## config.mk

```make
export PLATFORM = ihp-sg13g2
export DESIGN_NAME = instr_loader
export DESIGN_NICKNAME = d
export VERILOG_FILES = /design/src/rtl/instr_loader_pkg.sv /design/src/rtl/word_assembler.sv /design/src/rtl/instr_loader.sv
export SDC_FILE = /design/constraint.sdc
export NUM_CORES = 1
export LEC_CHECK = 0
export ABC_AREA = 1
export BUFFER_PORTS_ARGS = -buffer_cell sg13g2_buf_4
export CELL_PAD_IN_SITES_DETAIL_PLACEMENT = 1
export CELL_PAD_IN_SITES_GLOBAL_PLACEMENT = 1
export CORE_ASPECT_RATIO = 1.25
export CORE_MARGIN = 24
export CORE_UTILIZATION = 45
export DETAILED_ROUTE_END_ITERATION = 8
export PLACE_DENSITY_LB_ADDON = 0.1
export SYNTH_ARGS = -nofsm -noshare
export SYNTH_HDL_FRONTEND = slang
export SYNTH_SLANG_ARGS = --single-unit
```

## constraint.sdc

```tcl
create_clock -name clk -period 2.55 [get_ports clk]
set_input_delay 0.51 -clock clk [delete_from_list [all_inputs] [get_ports clk]]
set_output_delay 0.51 -clock clk [all_outputs]
set_load 0.05 [all_outputs]
```

## src/rtl/instr_loader_pkg.sv

```systemverilog
// Shared types and constants for the boot-time instruction loader.
// Holds the FSM state encoding, the control-output bundle and its per-state decode.
package instr_loader_pkg;

  localparam int          LEN_W         = 16;
  localparam logic [31:0] BASE_ADDR_DEF = 32'hBFC00000;

  typedef enum logic [2:0] {
    IDLE   = 3'd0,
    LEN_LO = 3'd1,
    LEN_HI = 3'd2,
    DATA   = 3'd3,
    WRITE  = 3'd4,
    DONE   = 3'd5,
    ERR    = 3'd6
  } state_t;

  typedef struct packed {
    logic byte_ready;
    logic mem_we;
    logic cpu_rst;
    logic done;
    logic err;
  } ctl_t;

  localparam ctl_t CTL_RST = '{byte_ready: 1'b0, mem_we: 1'b0, cpu_rst: 1'b1,
                               done: 1'b0, err: 1'b0};

  // Control outputs are a pure function of the state being entered.
  function automatic ctl_t ctl_of(state_t s);
    ctl_t c;
    c.byte_ready = (s == LEN_LO) || (s == LEN_HI) || (s == DATA);
    c.mem_we     = (s == WRITE);
    c.cpu_rst    = (s != DONE);
    c.done       = (s == DONE);
    c.err        = (s == ERR);
    return c;
  endfunction

endpackage

```

## src/rtl/word_assembler.sv

```systemverilog
// Collects four stream bytes into one little-endian word.
// word is the value the shift register takes if the current byte is shifted in.
module word_assembler
  import instr_loader_pkg::*;
#(
  parameter int D_WIDTH = 32
) (
  input  logic               clk,
  input  logic               rst,
  input  logic               clear,
  input  logic               shift_en,
  input  logic [7:0]         byte_data,
  output logic [D_WIDTH-1:0] word,
  output logic               word_full
);

  logic [D_WIDTH-1:0] shreg;
  logic [1:0]         cnt;

  // New bytes enter at the top, so after four shifts the first byte sits in [7:0].
  assign word      = {byte_data, shreg[D_WIDTH-1:8]};
  assign word_full = shift_en && (cnt == 2'd3);

  always_ff @(posedge clk or negedge rst) begin
    if (!rst) begin
      shreg <= '0;
      cnt   <= 2'd0;
    end else if (clear) begin
      shreg <= '0;
      cnt   <= 2'd0;
    end else if (shift_en) begin
      shreg <= word;
      cnt   <= cnt + 2'd1;
    end
  end

endmodule

```

## src/rtl/instr_loader.sv

```systemverilog
// Loads a length-prefixed byte stream into instruction memory while holding the CPU in reset.
// Handshake: a byte moves on a rising edge where byte_valid and byte_ready are both 1.
module instr_loader
  import instr_loader_pkg::*;
#(
  parameter int          A_WIDTH   = 8,
  parameter int          D_WIDTH   = 32,
  parameter logic [31:0] BASE_ADDR = BASE_ADDR_DEF
) (
  input  logic               clk,
  input  logic               rst,
  input  logic               start,
  input  logic               byte_valid,
  input  logic [7:0]         byte_data,
  output logic               byte_ready,
  output logic               mem_we,
  output logic [D_WIDTH-1:0] mem_addr,
  output logic [D_WIDTH-1:0] mem_wdata,
  output logic               cpu_rst,
  output logic               done,
  output logic               err,
  output logic [2:0]         dbg_state
);

  state_t             state, state_nxt;
  ctl_t               ctl;
  logic [LEN_W-1:0]   len;
  logic [LEN_W-1:0]   n_full;
  logic [A_WIDTH:0]   idx;
  logic               accept, start_ok, shift_en, too_long, last_word;
  logic [D_WIDTH-1:0] asm_word;
  logic               word_full;

  assign byte_ready = ctl.byte_ready;
  assign mem_we     = ctl.mem_we;
  assign cpu_rst    = ctl.cpu_rst;
  assign done       = ctl.done;
  assign err        = ctl.err;
  assign dbg_state  = state;

  assign accept    = byte_valid && ctl.byte_ready;
  assign start_ok  = start && ((state == IDLE) || (state == DONE) || (state == ERR));
  assign shift_en  = accept && (state == DATA);
  assign n_full    = {byte_data, len[7:0]};
  // Index is one bit wider than A_WIDTH so a full memory of words still terminates.
  assign too_long  = int'(n_full) > (1 << A_WIDTH);
  assign last_word = (int'(idx) + 1) == int'(len);

  word_assembler #(.D_WIDTH(D_WIDTH)) u_asm (
    .clk       (clk),
    .rst       (rst),
    .clear     (start_ok),
    .shift_en  (shift_en),
    .byte_data (byte_data),
    .word      (asm_word),
    .word_full (word_full)
  );

  always_comb begin
    state_nxt = state;
    case (state)
      IDLE, DONE, ERR: if (start) state_nxt = LEN_LO;
      LEN_LO:          if (accept) state_nxt = LEN_HI;
      LEN_HI: begin
        if (accept) begin
          if (n_full == '0)  state_nxt = DONE;
          else if (too_long) state_nxt = ERR;
          else               state_nxt = DATA;
        end
      end
      DATA:    if (word_full) state_nxt = WRITE;
      WRITE:   state_nxt = last_word ? DONE : DATA;
      default: state_nxt = IDLE;
    endcase
  end

  always_ff @(posedge clk or negedge rst) begin
    if (!rst) begin
      state     <= IDLE;
      ctl       <= CTL_RST;
      len       <= '0;
      idx       <= '0;
      mem_addr  <= '0;
      mem_wdata <= '0;
    end else begin
      state <= state_nxt;
      ctl   <= ctl_of(state_nxt);
      if (start_ok) begin
        len <= '0;
        idx <= '0;
      end
      if (accept && (state == LEN_LO)) len[7:0]  <= byte_data;
      if (accept && (state == LEN_HI)) len[15:8] <= byte_data;
      // Address and data are latched on entry to WRITE and then held.
      if (word_full) begin
        mem_wdata <= asm_word;
        mem_addr  <= D_WIDTH'(BASE_ADDR) + (D_WIDTH'(idx) << 2);
      end
      if (state == WRITE) idx <= idx + (A_WIDTH+1)'(1);
    end
  end

endmodule

```

Word level (Yosys, flattened, before mapping) --
Index checks and enable logic that the tools add are counted.
Operators by class: equality and inequality tests 15, $add $sub $neg 4, $lt $le $gt $ge 1, reduce and logical (&&, ||, !) cells 17, mux-type cells 17
Operators by type and width (number):
- 32-bit two-way mux | 2
- 32-bit by 11-bit adder with 32-bit output (first input constant) | 1
- 3-bit two-way mux | 7
- 3-bit equality test (second input constant) | 6
- 9-bit two-way mux | 2
- 10-bit by 16-bit equality test with 1-bit output | 1
- 16-bit by 9-bit > comparator with 1-bit output (second input constant) | 1
- 16-bit zero test | 1
- 16-bit two-way mux | 1
- 8-bit two-way mux | 2
- 3-bit one-hot mux with 5 select lines | 1
- 3-bit by 2-bit equality test with 1-bit output (second input constant) | 4
- 9-bit by 1-bit adder with 10-bit output (second input constant) | 1
- 9-bit by 1-bit adder with 9-bit output (second input constant) | 1
- 2-bit nonzero test | 4
- 3-bit by 1-bit equality test with 1-bit output (second input constant) | 2
- 1-bit logical AND | 6
- 1-bit logical OR | 4
- 2-bit two-way mux | 2
- 3-bit zero test | 1
- 3-bit != test (second input constant) | 1
- 3-bit OR reduction | 1
- 2-bit by 1-bit adder with 2-bit output (second input constant) | 1
- 2-bit equality test (second input constant) | 1
Storage, ports and cells: flip-flop bits (word level) 131, word-level logic and storage cells 67

Logic depth before layout (Yosys ltp) --
Gate-level depths: netlist of the first run.
depth in word-level cells 8, mapped depth 16, mapped depth without buffers 15

Hierarchy --
Synthesis of the first run repeated with hierarchy kept, for this count alone.
Unflattened totals: cell total of the unflattened synthesis 475, area, all modules 8311.8 um^2
Modules (own cells, without submodules):
- instr_loader | times used 1, area an instance 6283.3 um^2, cells an instance 353, seq. area each 3674.2 um^2
- word_assembler | times used 1, area an instance 2028.5 um^2, cells an instance 122, seq. area each 1273.7 um^2

Worst setup path before layout of the first run --
Ideal clock, no wire load.
path type in2reg, start point in byte_data[3], end point reg ctl (netlist bit byte_ready), cell stages on the path 10, slack 1.077 ns, arrival time 1.356 ns, data required time 2.432 ns, path through inv_1 -> nand4_1 -> nor4_1 -> nand3_1 -> o21ai_1 -> nand3_1 -> a21oi_2 -> nand2_2 -> nand2_2 -> nand2_2
Between the ends: word-level cells in the longest chain between the ends 8, elaborated cells between the ends (all ways) 11
RTL lines:
- start, declared | line instr_loader.sv:14 | input logic [7:0] byte_data,
- 16-bit by 9-bit > comparator with 1-bit output | line instr_loader.sv:46 | assign too_long = int'(n_full) > (1 << A_WIDTH);
- 3-bit two-way mux | line instr_loader.sv:67 | else if (too_long) state_nxt = ERR;
- 3-bit two-way mux (*) | line instr_loader.sv:66 | if (n_full == '0) state_nxt = DONE;
- 3-bit two-way mux (*) | line instr_loader.sv:65 | if (accept) begin
- 3-bit one-hot mux with 5 select lines (*) | line instr_loader.sv:61 | case (state)
- 3-bit by 1-bit equality test with 1-bit output or 3-bit by 2-bit equality test with 1-bit output (tied branches) | line instr_loader_pkg.sv:32 | c.byte_ready = (s == LEN_LO) || (s == LEN_HI) || (s == DATA);
- 1-bit logical OR | line instr_loader_pkg.sv:32
- 1-bit logical OR (*) | line instr_loader_pkg.sv:32
- end signal, assigned | line instr_loader.sv:87 | ctl <= ctl_of(state_nxt);
- end, declared | line instr_loader.sv:26 | ctl_t ctl;
Mark *: on every way between the ends. The rest lies on a longest branch, timed or not. A chain may end at the register's enable or synchronous reset.

Final worst setup path of the first run --
start point reg idx[1], end point reg ctl (netlist bit done)
Between the ends: word-level cells in the longest chain between the ends 5
RTL lines:
- start, declared | line instr_loader.sv:29 | logic [A_WIDTH:0] idx;
- start signal, assigned | line instr_loader.sv:99 | if (state == WRITE) idx <= idx + (A_WIDTH+1)'(1);
- 9-bit by 1-bit adder with 10-bit output | line instr_loader.sv:47 | assign last_word = (int'(idx) + 1) == int'(len);
- 10-bit by 16-bit equality test with 1-bit output | line instr_loader.sv:47
- 3-bit two-way mux | line instr_loader.sv:72 | WRITE: state_nxt = last_word ? DONE : DATA;
- 3-bit one-hot mux with 5 select lines | line instr_loader.sv:61
- 3-bit equality test | line instr_loader_pkg.sv:35 | c.done = (s == DONE);
No other way between the ends.

==> impl_metrics.env, run 1 <==
export IMPL_cts_tree="built"
export IMPL_ys_warn_count=1
export IMPL_wl_per_cell_um=26.5
export IMPL_finalPower_mw=6.32
export IMPL_hp_class="flop to flop"
export IMPL_insertion_delay_ns=0.30
export IMPL_wl_metal2_um=8440
export IMPL_grt_antenna_before_repair=0
export IMPL_holdPathStages=2
export IMPL_crit_required_ns=2.72
export IMPL_diodes=0
export IMPL_skew_ns=0.00419
export IMPL_drc_errors=0
export IMPL_place_inst=578
export IMPL_viasPerCell=5.76
export IMPL_ys_seq_area_frac=0.604
export IMPL_synthTopCellsByArea="dfrbpq_1 (60%), nand2_1 (7.8%), o21ai_1 (5.9%)"
export IMPL_synth_main_ff_cell="dfrbpq_1"
export IMPL_gp_congestion=0.533
export IMPL_postCtsHoldBufs=0
export IMPL_hpwlAfterDp_um=12600
export IMPL_cts_buffer_depth=2
export IMPL_yosysUniqueCellTypes=28
export IMPL_power_leakage_nw=488
export IMPL_grt_overflow_total=0
export IMPL_pre_cts_ws_ns=0.715
export IMPL_fmax_ghz=0.582
export IMPL_r2r_worst_path_cells=10
export IMPL_postRouteAntennaNets=0
export IMPL_die_y_um=199
export IMPL_fin_nets=609
export IMPL_ys_seq_elements=101
export IMPL_hold_viol=0
export IMPL_die_area_um2=33500
export IMPL_worstPathArrival_ns=1.89
export IMPL_dr_wl_metal4_um=108
export IMPL_grt_max_degree=17
export IMPL_grt_util_all_layers=0.0674
export IMPL_drt_first_iter_violations=143
export IMPL_netlist_area_leader_share=0.604
export IMPL_synth_avg_cell_area_um2=16.6
export IMPL_crit_fanout=6
export IMPL_postLayoutSetupSlackWorst_ns=0.833
export IMPL_tns_ns=0
export IMPL_vias=3489
export IMPL_final_max_slew_viol_count=0
export IMPL_portBuffers=69
export IMPL_die_x_um=169
export IMPL_drive_above_1_share=0.175
export IMPL_status="finished with violations"
export IMPL_clkTransAtPathRegs_ns=0.03
export IMPL_synthCells=492
export IMPL_synth_most_common_cell="dfrbpq_1"
export IMPL_max_cap_violations=0
export IMPL_ir_drop_mv=6.09
export IMPL_pin_count=84
export IMPL_wl_metal3_um=7510
export IMPL_setup_worst_path_start_class="flop"
export IMPL_numCtsBuffers=17
export IMPL_core_um2=17800
export IMPL_grt_pass1_vias=3830
export IMPL_wl_um=16100
export IMPL_h_tree_depth=4
export IMPL_synthTopCellsByCount="dfrbpq_1 (101), nand2_1 (88), nor2_1 (54)"
export IMPL_fin_crit_sh=0.673
export IMPL_drv_fanout=1
export IMPL_whs_ns=0.288
export IMPL_violations="fanout limit"
export IMPL_relSlewSlack=0.862
export IMPL_grt_setup_unrepaired="no"
export IMPL_fin_crit_ns=1.72
export IMPL_synth_area_leader_cell="dfrbpq_1"
export IMPL_synth_cell_area_um2=8190
export IMPL_cts_setup_buffers=0
export IMPL_area_growth_pct=23.3
export IMPL_cts_sinks=101
export IMPL_clock_root_buffer="buf_8"
export IMPL_initial_utilization=0.461
export IMPL_tightest_slew_ns=0.347
export IMPL_setup_viol=0
export IMPL_drt_pass1_iter_count=4
export IMPL_grt_pass1_wl_um=25300
export IMPL_tapCellCount=0
export IMPL_rows=39
export IMPL_cts_resized=0
export IMPL_layout_cells_non_filler=606
export IMPL_cp_end_kind="flop"
export IMPL_path_class="flop to flop"
export IMPL_power_density_nw_per_um2=626
export IMPL_maxUsedRoutingLayer="Metal4"
[per-stage QoR]
stage	util	cell area (um2)
floorplan	-	8280
global route	0.568	10100
global placement	0.523	9290
CTS	0.568	10100
finish	0.568	10100
detailed placement	0.523	9290
[cell type report]
cell class	count	area, um2
Clock buffer	17	749
Tie cell	14	102
Fill cell	1159	7660
Timing Repair Buffer	110	1300
Multi-Input combinational cell	301	2650
Inverter	52	283
Sequential cell	101	4950
Clock inverter	11	59.9
[cells in the final DEF (no fill, tap or decap)]
cell and count:
buf_8 1, buf_16 16, inv_1 63, nand2_2 11, nand2b_2 2, xor2_1 1
nor3_2 3, nor3_1 3, nor2_2 2, buf_2 1, nor2_1 54, tielo 14
nand3_1 19, mux2_1 9, nor2b_1 2, and2_1 1, nand4_1 2, a21oi_2 1
a21oi_1 37, nand3b_1 1, buf_4 69, nor4_1 4, dfrbpq_1 101, xnor2_1 3
buf_1 40, o21ai_1 53, nand2b_1 4, a22oi_1 1, nand2_1 88
[final timing paths]
check	start	to	slack (ns)
worst min-delay path	u_asm.shreg[19]	u_asm.shreg[19]	0.29
max in group asynchronous	rst	mem_addr[4]	1.46
worst min register to register	u_asm.shreg[19]	u_asm.shreg[19]	0.29
min in group asynchronous	rst	mem_wdata[24]	0.43
worst max-delay path	idx[1]	done	0.83
worst max register to register	idx[1]	done	0.83
[cells by family (layout without fill, tap and decap cells)]
logic type / after synthesis / after routing / share of synthesized area
simple gates: 196 / 196 / 0.194
flops: 101 / 101 / 0.604
compound gates: 92 / 92 / 0.103
buf+inv: 89 / 190 / 0.0705
mux: 9 / 9 / 0.0199
xor+xnor: 4 / 4 / 0.00709
other cells: 1 / 14 / 0.000887
[routing by layer]
layer / up-vias / global-route usage
Metal5: - / 0
Metal4: 0 / 0
Metal3: 31 / 0.111
Metal2: 1606 / 0.165
Metal1: 1852 / -
[where the power goes]
group / internal (mW) / switching (mW) / total (mW)
sequential: 2.85 / 0.221 / 3.07
combinational: 0.634 / 1.20 / 1.83
clock: 0.952 / 0.469 / 1.42
[sequential cells by signal (all words and copies together), names as in the netlist]
register,cells
byte_ready,1
cpu_rst,1
dbg_state,3
done,1
err,1
idx,9
len,16
mem_addr,10
mem_wdata,32
mem_we,1
u_asm.cnt,2
u_asm.shreg,24
[critical path: stages (launching register included)]
cell	delay, ns
dfrbpq_1	0.24
nand3_1	0.28
nor3_2	0.15
nand4_1	0.28
nand2_1	0.12
nand3_1	0.10
nand2_2	0.06
nand3_1	0.11
a21oi_2	0.11
nand2_2	0.07
nor2_1	0.07
(Power assumes the default switching activity.)
==> inputs of run 2 (changes only) <==
- ABC_AREA: 1 -> 0
- clock period: 2.55 -> 1.68 ns (I/O delays scaled with it)
==> run 2 against run 1 <==
Net effect:
- the flow still finishes with violations (fanout limit)
- maximum frequency is 19% higher
- hold slack worse by 0.081 ns
- combinational power is 16% lower
- total power is 23% higher
- register-to-register slack worse by 0.60 ns
- flip-flop and latch count stayed put
==> impl_metrics.env, run 2 <==
export IMPL_status="finished with violations"
export IMPL_violations="fanout limit"
export IMPL_relSlewSlack=0.880
export IMPL_ys_warn_count=1
export IMPL_drive_above_1_share=0.181
export IMPL_cp_end_kind="flop"
export IMPL_holdPathStages=3
export IMPL_synth_area_leader_cell="dfrbpq_1"
export IMPL_h_tree_depth=4
export IMPL_synth_most_common_cell="dfrbpq_1"
export IMPL_drt_pass1_iter_count=4
export IMPL_max_cap_violations=0
export IMPL_reg_top3="mem_wdata: 32 flops, u_asm.shreg: 24 flops, len: 16 flops"
export IMPL_core_um2=18000
export IMPL_synth_main_ff_cell="dfrbpq_1"
export IMPL_cts_sinks=101
export IMPL_drt_first_iter_violations=131
export IMPL_pre_cts_ws_ns=0.182
export IMPL_setup_worst_path_start_class="flop"
export IMPL_tns_ns=0
export IMPL_r2r_worst_path_cells=6
export IMPL_crit_fanout=6
export IMPL_layout_commonest_cell="dfrbpq_1"
export IMPL_drc_errors=0
export IMPL_pin_count=84
export IMPL_portBuffers=69
export IMPL_hp_class="input port to flop"
export IMPL_die_x_um=171
export IMPL_hold_viol=0
export IMPL_grt_util_all_layers=0.0692
export IMPL_hpwlAfterDp_um=13400
export IMPL_skew_ns=0.0124
export IMPL_worstPathArrival_ns=1.63
export IMPL_initial_utilization=0.468
export IMPL_tapCellCount=0
export IMPL_synthTopCellsByArea="dfrbpq_1 (59%), nand2_1 (7.5%), mux2_1 (6.7%)"
export IMPL_diodes=0
export IMPL_finalPower_mw=7.79
export IMPL_cts_setup_buffers=0
export IMPL_path_class="flop to flop"
export IMPL_layout_cells_non_filler=580
export IMPL_viasPerCell=5.97
export IMPL_ir_drop_mv=11.4
export IMPL_cts_resized=0
export IMPL_fin_crit_sh=0.862
export IMPL_power_leakage_nw=501
export IMPL_cts_buffer_depth=2
export IMPL_final_max_slew_viol_count=0
export IMPL_largest_reg_flops=32
export IMPL_fin_area_um2=10400
export IMPL_grt_pass1_vias=3737
export IMPL_rows=39
export IMPL_grt_setup_unrepaired="no"
export IMPL_fin_crit_ns=1.45
export IMPL_drv_fanout=1
export IMPL_synthTopCellsByCount="dfrbpq_1 (101), nand2_1 (87), o21ai_1 (49)"
export IMPL_area_growth_pct=22.7
export IMPL_synth_cell_area_um2=8450
export IMPL_grt_overflow_total=0
export IMPL_postRouteAntennaNets=0
export IMPL_fmax_ghz=0.690
export IMPL_fin_nets=583
export IMPL_wl_um=16900
export IMPL_postLayoutSetupSlackWorst_ns=0.232
export IMPL_die_area_um2=34300
export IMPL_grt_antenna_before_repair=0
export IMPL_setup_viol=0
export IMPL_ys_seq_area_frac=0.586
export IMPL_netlist_area_leader_share=0.586
export IMPL_grt_max_degree=17
export IMPL_gp_congestion=0.544
export IMPL_ys_seq_elements=101
export IMPL_tightest_slew_ns=0.300
export IMPL_cts_tree="built"
export IMPL_numCtsBuffers=17
export IMPL_grt_pass1_wl_um=26400
export IMPL_layout_common_cells="dfrbpq_1 (101), nand2_1 (87), buf_4 (72), o21ai_1 (49), buf_1 (45)"
export IMPL_synth_avg_cell_area_um2=18.3
export IMPL_vias=3465
export IMPL_clock_root_buffer="buf_8"
export IMPL_wl_per_cell_um=29.2
export IMPL_clkTransAtPathRegs_ns=0.03
export IMPL_post_dp_cell_area_um2=9550
export IMPL_postCtsHoldBufs=0
export IMPL_place_inst=552
export IMPL_power_density_nw_per_um2=752
export IMPL_yosysUniqueCellTypes=38
export IMPL_die_y_um=201
export IMPL_regMostFlops="mem_wdata"
export IMPL_insertion_delay_ns=0.30
export IMPL_crit_required_ns=1.86
export IMPL_synthCells=462
## run 2: changes by cell type in the layout (fill, tap and decap cells not counted), moves of 5 or more
cell	before	now
nor2_1	54	9
inv_1	63	27
mux2_1	9	31
nand2_2	11	1
nand2b_1	4	10
nor2b_1	2	8
buf_1	40	45
nand3_1	19	14
## run 2: where the power goes
group	total [mW]	switching [mW]	internal, mW
sequential	4.10	0.233	3.86
clock	2.16	0.710	1.44
combinational	1.54	0.990	0.550
total	7.79	1.93	5.86
## run 2: worst paths after layout
kind | from | endpoint | slack, ns
max | len[1] | byte_ready | 0.23
min | byte_data[6] | len[14] | 0.21
max reg2reg | len[1] | byte_ready | 0.23
min reg2reg | mem_wdata[26] | mem_wdata[26] | 0.29
max in group asynchronous | rst | len[2] | 0.92
min in group asynchronous | rst | dbg_state[0] | 0.25
## run 2: logic make-up (layout without fill, tap and decap cells)
kind of cell / Yosys count / count (layout) / share of synthesized area
other: 1 / 14 / 0.000859
AND/OR/NAND/NOR: 166 / 166 / 0.170
XOR/XNOR: 8 / 8 / 0.0137
flip-flops: 101 / 101 / 0.586
buffers and inverters: 61 / 166 / 0.0580
AO/OA/AOI/OAI: 94 / 94 / 0.105
multiplexers: 31 / 31 / 0.0666
## run 2: routing by layer
layer   wire (um)  global-route usage
Metal2       9850               0.187
Metal3       6770              0.0992
Metal4        301            0.000795
Metal5          0                   0
## run 2: critical path: stages, from the launching register on
cell and delay [ns]:
dfrbpq_1 0.22, nor4_2 0.27, a21o_1 0.19, nand4_1 0.16, a221oi_1 0.33, o21ai_1 0.10, nor2b_1 0.07
## run 2: area by class of cell
class                   instances  area (um2)
multi-input cells             299        3000
flip-flops and latches        101        4950
repair buffers                122        1420
fillers                      1140        7680
clock inverters                11        59.9
inverters                      16        87.1
clock buffers                  17         749
tie cells                      14         102
## run 2: per-stage QoR
step | util | hold slack, ns
floorplan | - | 0.270
global placement | 0.530 | 0.276
detailed placement | 0.530 | 0.284
CTS | 0.574 | 0.206
global route | 0.574 | 0.172
finish | 0.574 | 0.208
==> inputs of run 3 (changes only) <==
--- a/config.mk
+++ b/config.mk
@@ -9,2 +9,3 @@
 export BUFFER_PORTS_ARGS = -buffer_cell sg13g2_buf_4
+export CAP_MARGIN = 20
 export CELL_PAD_IN_SITES_DETAIL_PLACEMENT = 1
==> constraint.sdc (replaced) <==
create_clock -name clk -period 1.68 [get_ports clk]
set_input_delay 0.252 -clock clk [delete_from_list [all_inputs] [get_ports clk]]
set_output_delay 0.252 -clock clk [all_outputs]
set_load 0.05 [all_outputs]
==> run 3 against run 2 <==
Net effect:
- the run still ends with fanout limit unresolved
- combinational power is essentially flat
- sequential share of layout area is essentially flat
- wire length grew 0.18%
- via count shrank 0.89%
- non-clock buffer count is the same
- cell count is the same
- critical path type unchanged
==> impl_metrics.env, run 3 (synthesized netlist as in run 2, its figures left out) <==
export IMPL_status="finished with violations"
export IMPL_violations="fanout limit"
export IMPL_hold_viol=0
export IMPL_vias=3434
export IMPL_hold_path_startpoint="byte_data[6]"
export IMPL_use_metal4=0.00225
export IMPL_drv_fanout=1
export IMPL_r2r_start="idx[0]"
export IMPL_setup_worst_path_start_class="flop"
export IMPL_num_fill_cells=1112
export IMPL_r2r_worst_path_cells=7
export IMPL_hp_class="input port to flop"
export IMPL_worstPathArrival_ns=1.55
export IMPL_tapCellCount=0
export IMPL_drc_errors=0
export IMPL_rows=39
export IMPL_globalRoutemetal2Util=0.184
export IMPL_layout_commonest_cell="dfrbpq_1"
export IMPL_busiest_layer="Metal2"
export IMPL_initial_utilization=0.468
export IMPL_core_um2=18000
export IMPL_area_growth_pct=22.8
export IMPL_ir_drop_mv=10.6
export IMPL_grt_util_all_layers=0.0686
export IMPL_pre_cts_ws_ns=0.212
export IMPL_holdPathStages=3
export IMPL_cts_tree="built"
export IMPL_p_int_mw=5.86
export IMPL_regMostFlops="mem_wdata"
export IMPL_h_tree_depth=4
export IMPL_hpwlAfterDp_um=13600
export IMPL_path_class="flop to flop"
export IMPL_tightest_slew_ns=0.296
export IMPL_portBuffers=69
export IMPL_drt_first_iter_violations=148
export IMPL_power_density_nw_per_um2=752
export IMPL_use_metal3=0.0977
export IMPL_rr_endpoint="done"
export IMPL_fin_crit_ns=1.41
export IMPL_cp_end_kind="flop"
export IMPL_crit_required_ns=1.82
export IMPL_power_frac_seq=0.526
export IMPL_max_cap_violations=0
export IMPL_relSlewSlack=0.882
export IMPL_grt_pass1_wl_um=26300
export IMPL_setup_viol=0
export IMPL_reg_top3="mem_wdata: 32 flops, u_asm.shreg: 24 flops, len: 16 flops"
export IMPL_diodes=0
export IMPL_numCtsBuffers=17
export IMPL_clkTransAtPathRegs_ns=0.03
export IMPL_r2r_setup_slack_ns=0.27
export IMPL_grt_antenna_before_repair=0
export IMPL_cts_setup_buffers=0
export IMPL_grt_overflow_total=0
export IMPL_pin_count=84
export IMPL_hold_path_end="u_asm.shreg[30]"
export IMPL_clock_root_buffer="buf_8"
export IMPL_power_leakage_nw=505
export IMPL_fin_nets=583
export IMPL_swShare=0.250
export IMPL_wl_per_cell_um=29.2
export IMPL_grt_setup_unrepaired="no"
export IMPL_cts_buffer_depth=2
export IMPL_tns_ns=0
export IMPL_die_area_um2=34300
export IMPL_p_switching_mw=1.95
export IMPL_cts_resized=0
export IMPL_gp_congestion=0.541
export IMPL_drt_pass1_iter_count=4
export IMPL_postLayoutSetupSlackWorst_ns=0.275
export IMPL_insertion_delay_ns=0.30
export IMPL_wl_um=17000
export IMPL_crit_fanout=7
export IMPL_grt_pass1_vias=3727
export IMPL_layout_common_cells="dfrbpq_1 (101), nand2_1 (87), buf_4 (72), o21ai_1 (49), buf_1 (47)"
export IMPL_grt_max_degree=17
export IMPL_postRouteAntennaNets=0
export IMPL_whs_ns=0.135
export IMPL_skew_ns=0.0154
export IMPL_clockPowerShare=0.277
export IMPL_die_x_um=171
export IMPL_power_frac_comb=0.197
export IMPL_final_max_slew_viol_count=0
export IMPL_fmax_ghz=0.712
export IMPL_drive_above_1_share=0.178
export IMPL_postCtsHoldBufs=0
export IMPL_largest_reg_flops=32
export IMPL_viasPerCell=5.92
export IMPL_fin_crit_sh=0.837
export IMPL_die_y_um=201
export IMPL_cts_sinks=101
run 3: final cells by class:
type                            count  area [um2]  share of cell area
Timing Repair Buffer              122        1430               0.138
Sequential cell                   101        4950               0.477
Tie cell                           14         102             0.00979
Clock buffer                       17         749              0.0722
Multi-Input combinational cell    299        3000               0.289
Clock inverter                     11        59.9             0.00577
Inverter                           16        87.1             0.00839
run 3: how the worst max path moves through the flow:
stage	from	to	slack [ns]	cells past startpoint
final	idx[0]	done	0.27	7
after global routing	idx[0]	done	0.12	7
after CTS	len[1]	byte_ready	0.25	6
after detailed placement	byte_valid	mem_addr[2]	0.21	8
after global placement	byte_valid	mem_addr[3]	0.27	9
after floorplan	dbg_state[1]	len[5]	0.37	8
run 3: metal layers:
metal	up-vias	routed length, um
Metal1	1845	-
Metal2	1560	10000
Metal3	29	6720
Metal4	0	216
Metal5	-	0
run 3: power groups by stage:
stage          sequential, mW  combinational, mW  clock [mW]
6_report                 4.11               1.53        2.17
5_1_grt                  4.15               1.68        2.28
4_1_cts                  4.11               1.55        2.19
3_5_place_dp             4.14               1.55           0
3_3_place_gp             4.13               1.50           0
2_1_floorplan            4.23              0.900           0
run 3: per-stage QoR:
| step | total power, mW | std cells | utilization | instance area (um2) |
|---|---|---|---|---|
| floorplan | 5.13 | 475 | - | 8540 |
| global placement | 5.63 | 552 | 0.530 | 9570 |
| detailed placement | 5.68 | 552 | 0.530 | 9570 |
| CTS | 7.86 | 580 | 0.575 | 10400 |
| global route | 8.11 | 580 | 0.575 | 10400 |
| finish | 7.81 | 580 | 0.575 | 10400 |
run 3: worst max-delay path, cell delays in order, from the launching register on:
cell      delay [ns]
dfrbpq_1        0.24
buf_1           0.17
nand3_1         0.13
xor2_1          0.18
xnor2_1         0.12
nor3_2          0.11
nand4_1         0.22
o21ai_1         0.09
